===== config.mk =====
export PLATFORM = asap7
export DESIGN_NAME = reg_resp_flat
export DESIGN_NICKNAME = d
export VERILOG_FILES = /design/src/rtl/reg_resp_if.sv /design/src/rtl/reg_resp.sv /design/src/flat_wrapper.sv
export SDC_FILE = /design/constraint.sdc
export NUM_CORES = 1
export LEC_CHECK = 0
export BUFFER_PORTS_ARGS = -buffer_cell BUFx2_ASAP7_75t_R
export CAP_MARGIN = 20
export CORE_ASPECT_RATIO = 0.9
export CORE_MARGIN = 1.5
export CORE_UTILIZATION = 50
export CORNER = BC
export CTS_BUF_LIST = BUFx4_ASAP7_75t_R
export DETAILED_ROUTE_END_ITERATION = 8
export GPL_TIMING_DRIVEN = 0
export PLACE_DENSITY = 0.7
export SYNTH_ARGS = -nofsm -noshare
export SYNTH_HDL_FRONTEND = slang
export SYNTH_SLANG_ARGS = --single-unit

===== constraint.sdc =====
# times in ps, capacitances in fF
create_clock -name clk -period 620 [get_ports clk]
set_input_delay 124 -clock clk [delete_from_list [all_inputs] [get_ports clk]]
set_output_delay 124 -clock clk [all_outputs]
set_load 2 [all_outputs]

===== src/rtl/reg_resp_if.sv =====
// Request/response channel between a register initiator and the reg_resp register file.
// The master modport is the initiator side; the slave modport is the responder side.
interface reg_resp_if #(
   parameter int WIDTH = 8,
   parameter int AW    = 32
);
   logic             req_valid;
   logic             req_ready;
   logic             req_wr;
   logic [AW-1:0]    addr;
   logic [WIDTH-1:0] wdata;
   logic             rsp_valid;
   logic             rsp_ready;
   logic [WIDTH-1:0] data;
   logic             rsp_err;

   modport master (
      output req_valid, req_wr, addr, wdata, rsp_ready,
      input  req_ready, rsp_valid, data, rsp_err
   );

   modport slave (
      input  req_valid, req_wr, addr, wdata, rsp_ready,
      output req_ready, rsp_valid, data, rsp_err
   );
endinterface


===== src/rtl/reg_resp.sv =====
// Register-file responder: DEPTH x WIDTH registers behind a valid/ready request channel,
// with one response per request returned in order through a 2-entry response FIFO.
module reg_resp #(
   parameter int WIDTH = 8,
   parameter int DEPTH = 16,
   parameter int AW    = 32
) (
   input  logic        clk,
   input  logic        rst_n,
   reg_resp_if.slave   bus,
   output logic [7:0]  err_cnt
);
   localparam int IW = (DEPTH > 1) ? $clog2(DEPTH) : 1;

   logic [WIDTH-1:0] regs      [DEPTH];
   logic [WIDTH-1:0] fifo_data [2];
   logic             fifo_err  [2];
   logic             wr_ptr;
   logic             rd_ptr;
   logic [1:0]       count;

   logic             push;
   logic             pop;
   logic             in_range;
   logic [IW-1:0]    idx;
   logic [WIDTH-1:0] rsp_data_in;
   logic             rsp_err_in;

   // rst_n is active-high despite its name; both channels are held idle while it is asserted.
   assign bus.req_ready = (count != 2'd2) & ~rst_n;
   assign bus.rsp_valid = (count != 2'd0) & ~rst_n;
   assign bus.data      = bus.rsp_valid ? fifo_data[rd_ptr] : '0;
   assign bus.rsp_err   = bus.rsp_valid ? fifo_err[rd_ptr]  : 1'b0;

   assign push     = bus.req_valid & bus.req_ready;
   assign pop      = bus.rsp_valid & bus.rsp_ready;
   assign in_range = (bus.addr < AW'(DEPTH));
   assign idx      = bus.addr[IW-1:0];

   // Reads return the register contents from before this edge's write.
   always_comb begin
      rsp_data_in = '0;
      rsp_err_in  = 1'b1;
      if (in_range) begin
         rsp_err_in  = 1'b0;
         rsp_data_in = bus.req_wr ? bus.wdata : regs[idx];
      end
   end

   always_ff @(posedge clk) begin
      if (rst_n) begin
         for (int i = 0; i < DEPTH; i++) begin
            regs[i] <= '0;
         end
      end else if (push && in_range && bus.req_wr) begin
         regs[idx] <= bus.wdata;
      end
   end

   // Simultaneous push and pop leaves the occupancy unchanged while the head moves on.
   always_ff @(posedge clk) begin
      if (rst_n) begin
         count        <= 2'd0;
         wr_ptr       <= 1'b0;
         rd_ptr       <= 1'b0;
         fifo_data[0] <= '0;
         fifo_data[1] <= '0;
         fifo_err[0]  <= 1'b0;
         fifo_err[1]  <= 1'b0;
      end else begin
         if (push) begin
            fifo_data[wr_ptr] <= rsp_data_in;
            fifo_err[wr_ptr]  <= rsp_err_in;
            wr_ptr            <= ~wr_ptr;
         end
         if (pop) begin
            rd_ptr <= ~rd_ptr;
         end
         case ({push, pop})
            2'b10:   count <= count + 2'd1;
            2'b01:   count <= count - 2'd1;
            default: count <= count;
         endcase
      end
   end

   always_ff @(posedge clk) begin
      if (rst_n) begin
         err_cnt <= 8'd0;
      end else if (push && !in_range && (err_cnt != 8'hFF)) begin
         err_cnt <= err_cnt + 8'd1;
      end
   end
endmodule


===== src/flat_wrapper.sv =====
// flat-port wrapper written by rule: the top's interface ports become plain ports
module reg_resp_flat 
#(
   parameter int WIDTH = 8,
   parameter int DEPTH = 16,
   parameter int AW    = 32
)
  (clk, rst_n, err_cnt, bus_req_valid, bus_req_wr, bus_addr, bus_wdata, bus_rsp_ready, bus_req_ready, bus_rsp_valid, bus_data, bus_rsp_err);
  reg_resp_if #(.WIDTH(WIDTH), .AW(AW)) bus_i ();
  input  logic clk;
  input  logic rst_n;
  output logic [7:0] err_cnt;
  input wire logic [$bits(bus_i.req_valid)-1:0] bus_req_valid;
  input wire logic [$bits(bus_i.req_wr)-1:0] bus_req_wr;
  input wire logic [$bits(bus_i.addr)-1:0] bus_addr;
  input wire logic [$bits(bus_i.wdata)-1:0] bus_wdata;
  input wire logic [$bits(bus_i.rsp_ready)-1:0] bus_rsp_ready;
  output wire logic [$bits(bus_i.req_ready)-1:0] bus_req_ready;
  output wire logic [$bits(bus_i.rsp_valid)-1:0] bus_rsp_valid;
  output wire logic [$bits(bus_i.data)-1:0] bus_data;
  output wire logic [$bits(bus_i.rsp_err)-1:0] bus_rsp_err;
  assign bus_i.req_valid = bus_req_valid;
  assign bus_i.req_wr = bus_req_wr;
  assign bus_i.addr = bus_addr;
  assign bus_i.wdata = bus_wdata;
  assign bus_i.rsp_ready = bus_rsp_ready;
  assign bus_req_ready = bus_i.req_ready;
  assign bus_rsp_valid = bus_i.rsp_valid;
  assign bus_data = bus_i.data;
  assign bus_rsp_err = bus_i.rsp_err;
  reg_resp #(.WIDTH(WIDTH), .DEPTH(DEPTH), .AW(AW)) u_core (.clk(clk), .rst_n(rst_n), .bus(bus_i), .err_cnt(err_cnt));
endmodule

==> metrics, run 1 <==
period utilization 59.6%; DR vias/cell 8.55; IO Pins 64; largest net degree at the start of global routing 17; routed wire length per instance 2.86 µm; chip width 20.1 µm; vias 10861; CP Buf/Inv Count 4; DR iter-0 viols 278; max_slew headroom 81.8%; Post-Route Skew 4.82 ps; HPWL after DPL 2.66 mm; post-synthesis net count 1111; CP endpoint kind output port; cell area after layout 143 µm²; outcome completed; detailed-route wire length 3.63 mm; arrival time at the worst endpoint 246 ps; cell family with most CP delay buffers and inverters; Slowest cell on crit path OA211x2; cell mode on critical path BUFx2; Yosys cell types 24; actual slew at the worst max-slew pin 58.4 ps; PortBufs 60; grt total ovfl 0; Worst setup SP type input pin; vias in the first global route 9358; Die Y 18.4 µm; Worst Slack Setup Final 250 ps; first-pass GRT wire length 5.32 mm; CTS Buf Count 17; num rows 56; top cells by count, synth DFFHQNx1, OAI21x1, OR2x2; synthesized area per cell 0.124 µm²; M3 GRT Util 21.5%; most frequent cell after synthesis DFFHQNx1; Die ar. 371 µm²; PwrDens 5000 mW/mm²; CP max stage delay 29 ps; antenna cell count 0; first drt pass iteration count 4; Yosys reg bits 159; achievable frequency 2700 MHz; Placement Setup Slack 251 ps; area grow syn2layout 8.05%; Yosys Warn Count 1; Fillers 1414; RSZ-0062 raised after global routing no; H-tree depth 4; dpl cell area 140 µm²; Slew Limit Fails 0; minimum clock period 370 ps; CTS tree built; final hold viol count 0; All-Layer GR Usage 11.5%; Routed Antenna Nets 0; M2 GRT Util 28.2%; clock-pin slew on the worst setup and hold paths 20 ps; WS Path Type in -> out; cts hold-fix bufs 0; Yosys top cell by area DFFHQNx1; share of cells above drive strength 1 40.6%; Async S/R FF share, synth 0%; Req. time, crit path 496 ps; grt M4 use 3.97%; postcts setup bufs 0; Top FF cell, synth DFFHQNx1; post-layout util 55.3%; Leak 97.7 nW; Critical Path, Cell by Cell BUFx2 > INVx1 > OA21x2 > BUFx2 > OA211x2 > BUFx2; clk root buf BUFx4; min-delay worst type reg -> reg; TNS Setup 0 ps; largest cells by area after synthesis DFFHQNx1, OAI21x1, OR4x1, OR2x2, OA211x2; hold_ws 41.8 ps; final setup vio count 0; Post-Synthesis Cells 1066; nets 1190; gr busiest metal M2; Netlist Area Pre-Place 132 µm²; sequential share of the synthesized area 35.1%; Max Root-Sink Buffers 2; Clock Sinks 159; area occupied by multi-input gates 73.5 µm²; share of the synthesized area in the top cell type 35.1%; Post-route DRC 0; MaxCap Viol Count 0; core area 258 µm²; initial core utilization 51.2%; Worst IR Drop VDD 1.53 mV; Register Area 46.4 µm²; post-CTS sizing 0; worst skew pair latency 60 ps; Crit Path Max Fanout 10; routability-driven placement congestion ratio 0.634
-- layer usage --
layer | vias to the layer above | wire (µm)
M1 | 3959 | -
M2 | 5897 | 1390
M3 | 883 | 1630
M4 | 120 | 498
M5 | 2 | 104
M6 | 0 | 2
M7 | - | 0
-- power by group --
| group | switching (mW) | total, mW | internal (mW) |
|---|---|---|---|
| clock | 0.156 | 0.238 | 0.0822 |
| combinational | 0.0581 | 0.0877 | 0.0295 |
| sequential | 0.00120 | 0.387 | 0.385 |
-- sequential cells by signal, indices dropped and copies added, names as in the netlist, named ones only --
name and cells:
u_core.count 2, u_core.fifo_data 16, u_core.regs 128, u_core.fifo_err 2, u_core.err_cnt 8, u_core.wr_ptr 1, u_core.rd_ptr 1
-- layout by cell type, fill, tap and decap left out --
| master | synthesis | routed |
|---|---|---|
| DFFHQNx1 | 159 | 159 |
| OAI21x1 | 156 | 156 |
| OR2x2 | 154 | 154 |
| BUFx2 | 92 | 152 |
| OR4x1 | 142 | 142 |
| INVx1 | 79 | 79 |
| OA211x2 | 62 | 62 |
| NAND2x1 | 56 | 56 |
| AND2x2 | 24 | 24 |
| OA21x2 | 22 | 22 |
| BUFx3 | 22 | 22 |
| AO32x1 | 22 | 22 |
| BUFx4 | 0 | 18 |
| AND5x1 | 17 | 17 |
| AND3x1 | 14 | 14 |
| AO21x1 | 10 | 10 |
| AO221x1 | 8 | 8 |
| AOI21x1 | 7 | 7 |
| NOR2x1 | 6 | 6 |
| INVx4 | 0 | 6 |
| OR5x1 | 5 | 5 |
| OR3x1 | 5 | 5 |
| INVx2 | 0 | 3 |
| INVx5 | 0 | 3 |
| INVx3 | 0 | 2 |
| NOR3x1 | 1 | 1 |
| AO211x2 | 1 | 1 |
| AND4x1 | 1 | 1 |
| AO31x2 | 1 | 1 |
-- kinds of logic (layout without fill, tap and decap cells) --
| logic type | Yosys count | count (layout) | synth area share, % |
|---|---|---|---|
| flops | 159 | 159 | 35.1 |
| simple gates | 425 | 425 | 30.3 |
| compound gates | 289 | 289 | 25.4 |
| buf+inv | 193 | 285 | 9.16 |
-- worst register-to-register path: cells and delay by family (launching register included) --
kind                   cells  stage delay [ps]
DFF                        1               47
and+or+nand+nor            2               71
buffers and inverters      3               70
AOI/OAI and AO/OA          2               30
-- per-stage QoR --
stage          instances  power, mW
5_1_grt             1270      0.724
3_3_place_gp        1238      0.488
4_1_cts             1270      0.711
2_1_floorplan       1066      0.464
3_5_place_dp        1238      0.488
6_report            1270      0.713
-- cell type report --
type	count	share of cell area [%]
buffer	114	6.05
clock buffer	18	1.29
clock inverter	14	0.808
inverter	79	2.42
multi-input combinational	714	51.6
sequential	159	32.5
tap	112	2.29
timing repair buffer	60	3.07
-- worst paths after layout --
kind / startpoint / endpoint / slack [ps] / depth (start not counted)
worst max-delay path: rst_n / bus_data[4] / 250 / 6
worst min-delay path: u_core.err_cnt[7] / u_core.err_cnt[7] / 42 / 1
worst max register to register: u_core.count[1] / u_core.regs[8][0] / 391 / 7
worst min register to register: u_core.err_cnt[7] / u_core.err_cnt[7] / 42 / 1
Power figures use the tool's default switching activity.
==> inputs of run 2 (changes only) <==
Settings changed: ABC_AREA set to 1, PLACE_DENSITY 0.7 to 0.73.
Clock period 620 ps to 340 ps, I/O delays scaled along.
==> metrics, run 2 <==
core area 230 µm² (was 258 µm²); Top reg by flops u_core.regs (unchanged); clk root buf BUFx4 (unchanged); grt total ovfl 0 (unchanged); H-tree depth 4 (unchanged); Die Y 17.5 µm (was 18.4 µm); Crit Path Max Fanout 10 (unchanged); worst skew pair latency 58 ps (was 60 ps); worst reg2reg path startpoint u_core.count[0] (was u_core.count[1]); largest net degree at the start of global routing 17 (unchanged); Yosys Warn Count 1 (unchanged); share of the synthesized area in the top cell type 39.5% (was 35.1%); post-CTS sizing 0 (unchanged); min-delay worst type in -> reg (was reg -> reg); Post-route DRC 0 (unchanged); most frequent cell after synthesis OAI21x1 (was DFFHQNx1); Top FF cell, synth DFFHQNx1 (unchanged); final hold viol count 0 (unchanged); Max Root-Sink Buffers 2 (unchanged); Yosys top cell by area DFFHQNx1 (unchanged); final setup vio count 0 (unchanged); synthesized area per cell 0.139 µm² (was 0.124 µm²); Routed Antenna Nets 0 (unchanged); max FFs per register 128 (unchanged); detailed-route wire length 2.47 mm (was 3.63 mm); vias 7634 (was 10861); clock-pin slew on the worst setup and hold paths 23 ps (was 20 ps); Post-Route Skew 5.31 ps (was 4.82 ps); Netlist Area Pre-Place 117 µm² (was 132 µm²); outcome completed (unchanged); first-pass GRT wire length 3.79 mm (was 5.32 mm); PortBufs 54 (was 60); CTS tree built (unchanged); Hold Path Cell Cnt 3 (was 1); Fillers 1196 (was 1414); share of cells above drive strength 1 20.0% (was 40.6%); area grow syn2layout 9.22% (was 8.05%); Slew Limit Fails 0 (unchanged); Worst setup SP type flop (was input pin); achievable frequency 3580 MHz; final cell count without fillers 1039 (was 1270); Yosys reg bits 159 (unchanged); CTS Buf Count 17 (unchanged); first drt pass iteration count 3 (was 4); arrival time at the worst endpoint 211 ps (was 246 ps); PwrDens 10000 mW/mm² (was 5000 mW/mm²); Async S/R FF share, synth 0% (unchanged); hold_ws 31.6 ps (was 41.8 ps); HPWL after DPL 1.80 mm (was 2.66 mm); actual slew at the worst max-slew pin 92.6 ps (was 58.4 ps); TNS Setup 0 ps (unchanged); routability-driven placement congestion ratio 0.561 (was 0.634); Yosys cell types 28 (was 24); chip width 19.2 µm (was 20.1 µm); top cells by count, synth OAI21x1, NAND2x1, DFFHQNx1 (was DFFHQNx1, OAI21x1, OR2x2); MaxCap Viol Count 0 (unchanged); commonest non-fill, non-tap cell in the layout OAI21x1 (was DFFHQNx1); Die ar. 336 µm² (was 371 µm²); vias in the first global route 6951 (was 9358); antenna cell count 0 (unchanged); postcts setup bufs 0 (unchanged); Register Area 46.4 µm² (unchanged); max_slew headroom 71.1% (was 81.8%); most frequent cells in the layout OAI21x1, NAND2x1, DFFHQNx1, BUFx2, INVx1 (was DFFHQNx1, OAI21x1, OR2x2, BUFx2, OR4x1); num rows 53 (was 56); Leak 76.7 nW (was 97.7 nW); initial core utilization 51.0% (was 51.2%); post-synthesis net count 892 (was 1111); minimum clock period 279 ps; CP endpoint kind output port (unchanged); All-Layer GR Usage 9.08% (was 11.5%); area occupied by multi-input gates 64.4 µm² (was 73.5 µm²); nets 965 (was 1190); Worst IR Drop VDD 5.51 mV (was 1.53 mV); WS Path Type reg -> out (was in -> out); period utilization 82.2%; routed wire length per instance 2.37 µm (was 2.86 µm); Req. time, crit path 272 ps (was 496 ps); DR iter-0 viols 105 (was 278); Largest regs u_core.regs (128), u_core.fifo_data (16), u_core.err_cnt (8) (unchanged); # placed instances 1007 (was 1238); sequential share of the synthesized area 39.5% (was 35.1%); IO Pins 64 (unchanged); R2R depth 7 (unchanged); Clock Sinks 159 (unchanged); Post-Synthesis Cells 847 (was 1066); RSZ-0062 raised after global routing no (unchanged); cts hold-fix bufs 0 (unchanged); largest cells by area after synthesis DFFHQNx1, OAI21x1, NAND2x1, OAI22x1, NOR2x1 (was DFFHQNx1, OAI21x1, OR4x1, OR2x2, OA211x2); DR vias/cell 7.35 (was 8.55); Hold Path Origin bus_wdata[2] (was u_core.err_cnt[7])
run 2: cell types whose count changed in the layout (fill, tap and decap cells not counted), moves of 20 or more:
cell	previous run	this run
OAI22x1	0	58
OR4x1	142	0
BUFx3	22	2
OA211x2	62	0
OAI21x1	156	205
INVx1	79	59
AO32x1	22	0
NOR2x1	6	39
OR2x2	154	0
BUFx2	152	70
NAND2x1	56	187
run 2: critical path, cell delays in order (launching register included):
cell,delay (ps)
DFFHQNx1,38
BUFx2,27
BUFx2,30
NOR2x1,10
AO21x1,17
NAND2x1,8
INVx1,6
BUFx2,15
run 2: cell type report:
class | instances | share of cell area (%)
buffer | 39 | 2.89
timing repair buffer | 54 | 3.07
sequential | 159 | 36.1
inverter | 66 | 2.34
tap | 106 | 2.41
multi-input combinational | 583 | 50.2
clock buffer | 18 | 1.43
clock inverter | 14 | 1.53
run 2: cells by family after synthesis:
kind of cell              synth area share, %
AOI/OAI and AO/OA                        31.7
and+or+nand+nor                          22.1
DFF                                      39.5
xor gates and xnor gates                0.956
buffers and inverters                    5.71
run 2: metal layers:
metal  GRT usage [%]  routed length [µm]
M7                 0                   0
M6                 0                   0
M5              1.99                  75
M4              2.72                 194
M3              17.1                1150
M2              22.6                1050
run 2: final timing paths:
kind / end / slack [ps]
max: bus_data[6] / 61
min: u_core.regs[11][2] / 32
max reg2reg: u_core.regs[14][5] / 101
min reg2reg: u_core.regs[1][4] / 35
run 2: power by group:
| group | total, mW | internal (mW) | switching [mW] |
|---|---|---|---|
| Clock | 0.447 | 0.156 | 0.291 |
| Combinational | 0.134 | 0.0355 | 0.0986 |
| Sequential | 0.706 | 0.704 | 0.00265 |
run 2: metrics by stage:
stage                     instance area (µm²)  setup slack (ps)  power (mW)  utilization (%)
final                                     128              60.7        1.29             55.7
after detailed placement                  124              64.1       0.869             54.1
after floorplan                           117              99.5       0.839                -
after CTS                                 128              58.4        1.29             55.7
after global placement                    124              65.1       0.869             54.1
after global routing                      128              48.8        1.32             55.7
==> inputs of run 3 (changes only) <==
Settings changed: PLACE_DENSITY 0.73 to 0.7.
Clock period 340 ps to 258 ps, I/O delays scaled along.
==> metrics, run 3 (synthesis gave the netlist of run 2 again) <==
Critical Path, Cell by Cell BUFx3 > NOR2x1 > AO21x1 > NAND2x1 > INVx1 > BUFx2 (was BUFx2 > BUFx2 > NOR2x1 > AO21x1 > NAND2x1 > INVx1 > BUFx2); PwrDens 13100 mW/mm² (was 10000 mW/mm²); achievable frequency 4160 MHz; Post-Route Skew 5.44 ps (was 5.31 ps); crit path to bus_data[2] (was bus_data[6]); All-Layer GR Usage 9.01% (was 9.08%); Req. time, crit path 206 ps (was 272 ps); share of cells above drive strength 1 20.0% (about the same); DR vias/cell 7.38 (was 7.35); CP Buf/Inv Count 3 (was 4); TNS Setup 0 ps (unchanged); Post-route DRC 0 (unchanged); Slew Limit Fails 0 (unchanged); arrival time at the worst endpoint 189 ps (was 211 ps); min-delay worst type in -> reg (unchanged); Pint 1.17 mW (was 895 µW); R2R depth 7 (unchanged); Routed Antenna Nets 0 (unchanged); worst reg2reg path startpoint u_core.count[0] (unchanged); detailed-route wire length 2.48 mm (was 2.47 mm); Slowest cell on crit path DFFHQNx1 (unchanged); final hold viol count 0 (unchanged); antenna cell count 0 (unchanged); num rows 53 (unchanged); HPWL after DPL 1.81 mm (was 1.80 mm); first drt pass iteration count 4 (was 3); net switching power 499 µW (was 392 µW); Register Area 46.4 µm² (unchanged); initial core utilization 51.0% (unchanged); # placed instances 1007 (unchanged); CTS Buf Count 17 (unchanged); area grow syn2layout 8.71% (was 9.22%); max_slew headroom 72.1% (was 71.1%); final cell count without fillers 1038 (was 1039); clock-pin slew on the worst setup and hold paths 22 ps (was 23 ps); grt M4 use 2.01% (was 2.72%); PortBufs 54 (unchanged); gr busiest metal M2 (unchanged); vias in the first global route 6771 (was 6951); CTS tree built (unchanged); routability-driven placement congestion ratio 0.568 (was 0.561); dpl cell area 124 µm² (unchanged); Max Root-Sink Buffers 2 (unchanged); Leak 76.6 nW (was 76.7 nW); CP max stage delay 38 ps (about the same); Die Y 17.5 µm (unchanged); MaxCap Viol Count 0 (unchanged); period utilization 93.2%; chip width 19.2 µm (unchanged); Clock Sinks 159 (unchanged); clock share of power 33.7% (was 34.7%); most frequent cells in the layout OAI21x1, NAND2x1, DFFHQNx1, BUFx2, INVx1 (unchanged); H-tree depth 4 (unchanged); commonest non-fill, non-tap cell in the layout OAI21x1 (unchanged); grt total ovfl 0 (unchanged); Top reg by flops u_core.regs (unchanged); Power, Total 1.67 mW (was 1.29 mW); cell area after layout 128 µm² (about the same); CP Depth 6 (was 7); cell family with most CP delay buffers and inverters (unchanged); Worst IR Drop VDD 6.32 mV (was 5.51 mV); post-layout util 55.5% (was 55.7%); nets 965 (unchanged); Worst setup SP type flop (unchanged); CP endpoint kind output port (unchanged); routed wire length per instance 2.39 µm (was 2.37 µm); sequential share of power 55.7% (was 54.8%); endpoint of the lowest-slack register-to-register path u_core.regs[5][4] (was u_core.regs[14][5]); outcome completed (unchanged); first-pass GRT wire length 3.74 mm (was 3.79 mm); final setup vio count 0 (unchanged); core area 230 µm² (unchanged); M3 GRT Util 17.0% (was 17.1%); vias 7659 (was 7634); area occupied by multi-input gates 64.4 µm² (unchanged); switching part of the total power 29.8% (was 30.5%); Fillers 1288 (was 1196); max FFs per register 128 (unchanged); DR iter-0 viols 157 (was 105); M2 GRT Util 22.5% (was 22.6%); Die ar. 336 µm² (unchanged); worst skew pair latency 59 ps (was 58 ps); Crit Path Max Fanout 18 (was 10); minimum clock period 240 ps; IO Pins 64 (unchanged); actual slew at the worst max-slew pin 89.3 ps (was 92.6 ps); clk root buf BUFx4 (unchanged); RSZ-0062 raised after global routing no (unchanged); largest net degree at the start of global routing 19 (was 17); Largest regs u_core.regs (128), u_core.fifo_data (16), u_core.err_cnt (8) (unchanged); R2R setup slack 21 ps (was 101 ps); combinational power share 10.6% (was 10.4%); WS Path Type reg -> out (unchanged); cts hold-fix bufs 0 (unchanged); Hold Path Cell Cnt 3 (unchanged)
-- run 3: cell types whose count changed in the layout (fill, tap and decap cells not counted) --
cell,delta
INVx4,-3
INVx6,-1
INVx2,+1
BUFx3,+3
INVx5,+2
BUFx2,-3
CKINVDCx6p67,-1
INVx3,+2
CKINVDCx5p33,-1
-- run 3: worst min path at each step --
stage | from | end
2_1_floorplan | u_core.regs[3][4] | u_core.regs[3][4]
3_3_place_gp | u_core.regs[2][7] | u_core.regs[2][7]
3_5_place_dp | u_core.regs[3][4] | u_core.regs[3][4]
4_1_cts | bus_wdata[5] | u_core.regs[11][5]
5_1_grt | bus_wdata[5] | u_core.regs[11][5]
6_report | bus_wdata[7] | u_core.regs[0][7]
-- run 3: layout make-up --
class                      count  area share (%)
buffer                        37            2.80
clock buffer                  18            1.44
clock inverter                13            1.04
inverter                      66            2.35
multi-input combinational    583            50.4
sequential                   159            36.3
tap                          106            2.42
timing repair buffer          56            3.22
-- run 3: repair_timing --
action | in CTS | in global routing
endpoints found under the setup margin | 1 | 9
setup buffers | 0 | 2
gates resized for setup | 0 | 1
-- run 3: power by group through the flow --
stage               Sequential, mW  Combinational, mW  Clock, mW
floorplan                    0.969              0.136          0
global placement             0.969              0.176          0
detailed placement           0.969              0.177          0
CTS                          0.931              0.176      0.566
global route                 0.931              0.183      0.592
finish                       0.931              0.177      0.564
-- run 3: layer usage --
layer,up-vias,wire length (µm)
M7,-,0
M6,0,0
M5,0,87
M4,77,177
M3,322,1140
M2,4287,1070
M1,2973,-
-- run 3: worst min-delay path, stage by stage --
cell and delay (ps):
BUFx5 18, NAND2x1 11, OAI21x1 6
-- run 3: through the flow --
stage,hold slack [ps],worst slack (ps)
after detailed placement,35.1,-3.62
after CTS,14.8,4.50
after global placement,34.9,-3.06
after global routing,12.3,8.36
after floorplan,33.8,33.9
final,14.6,17.6
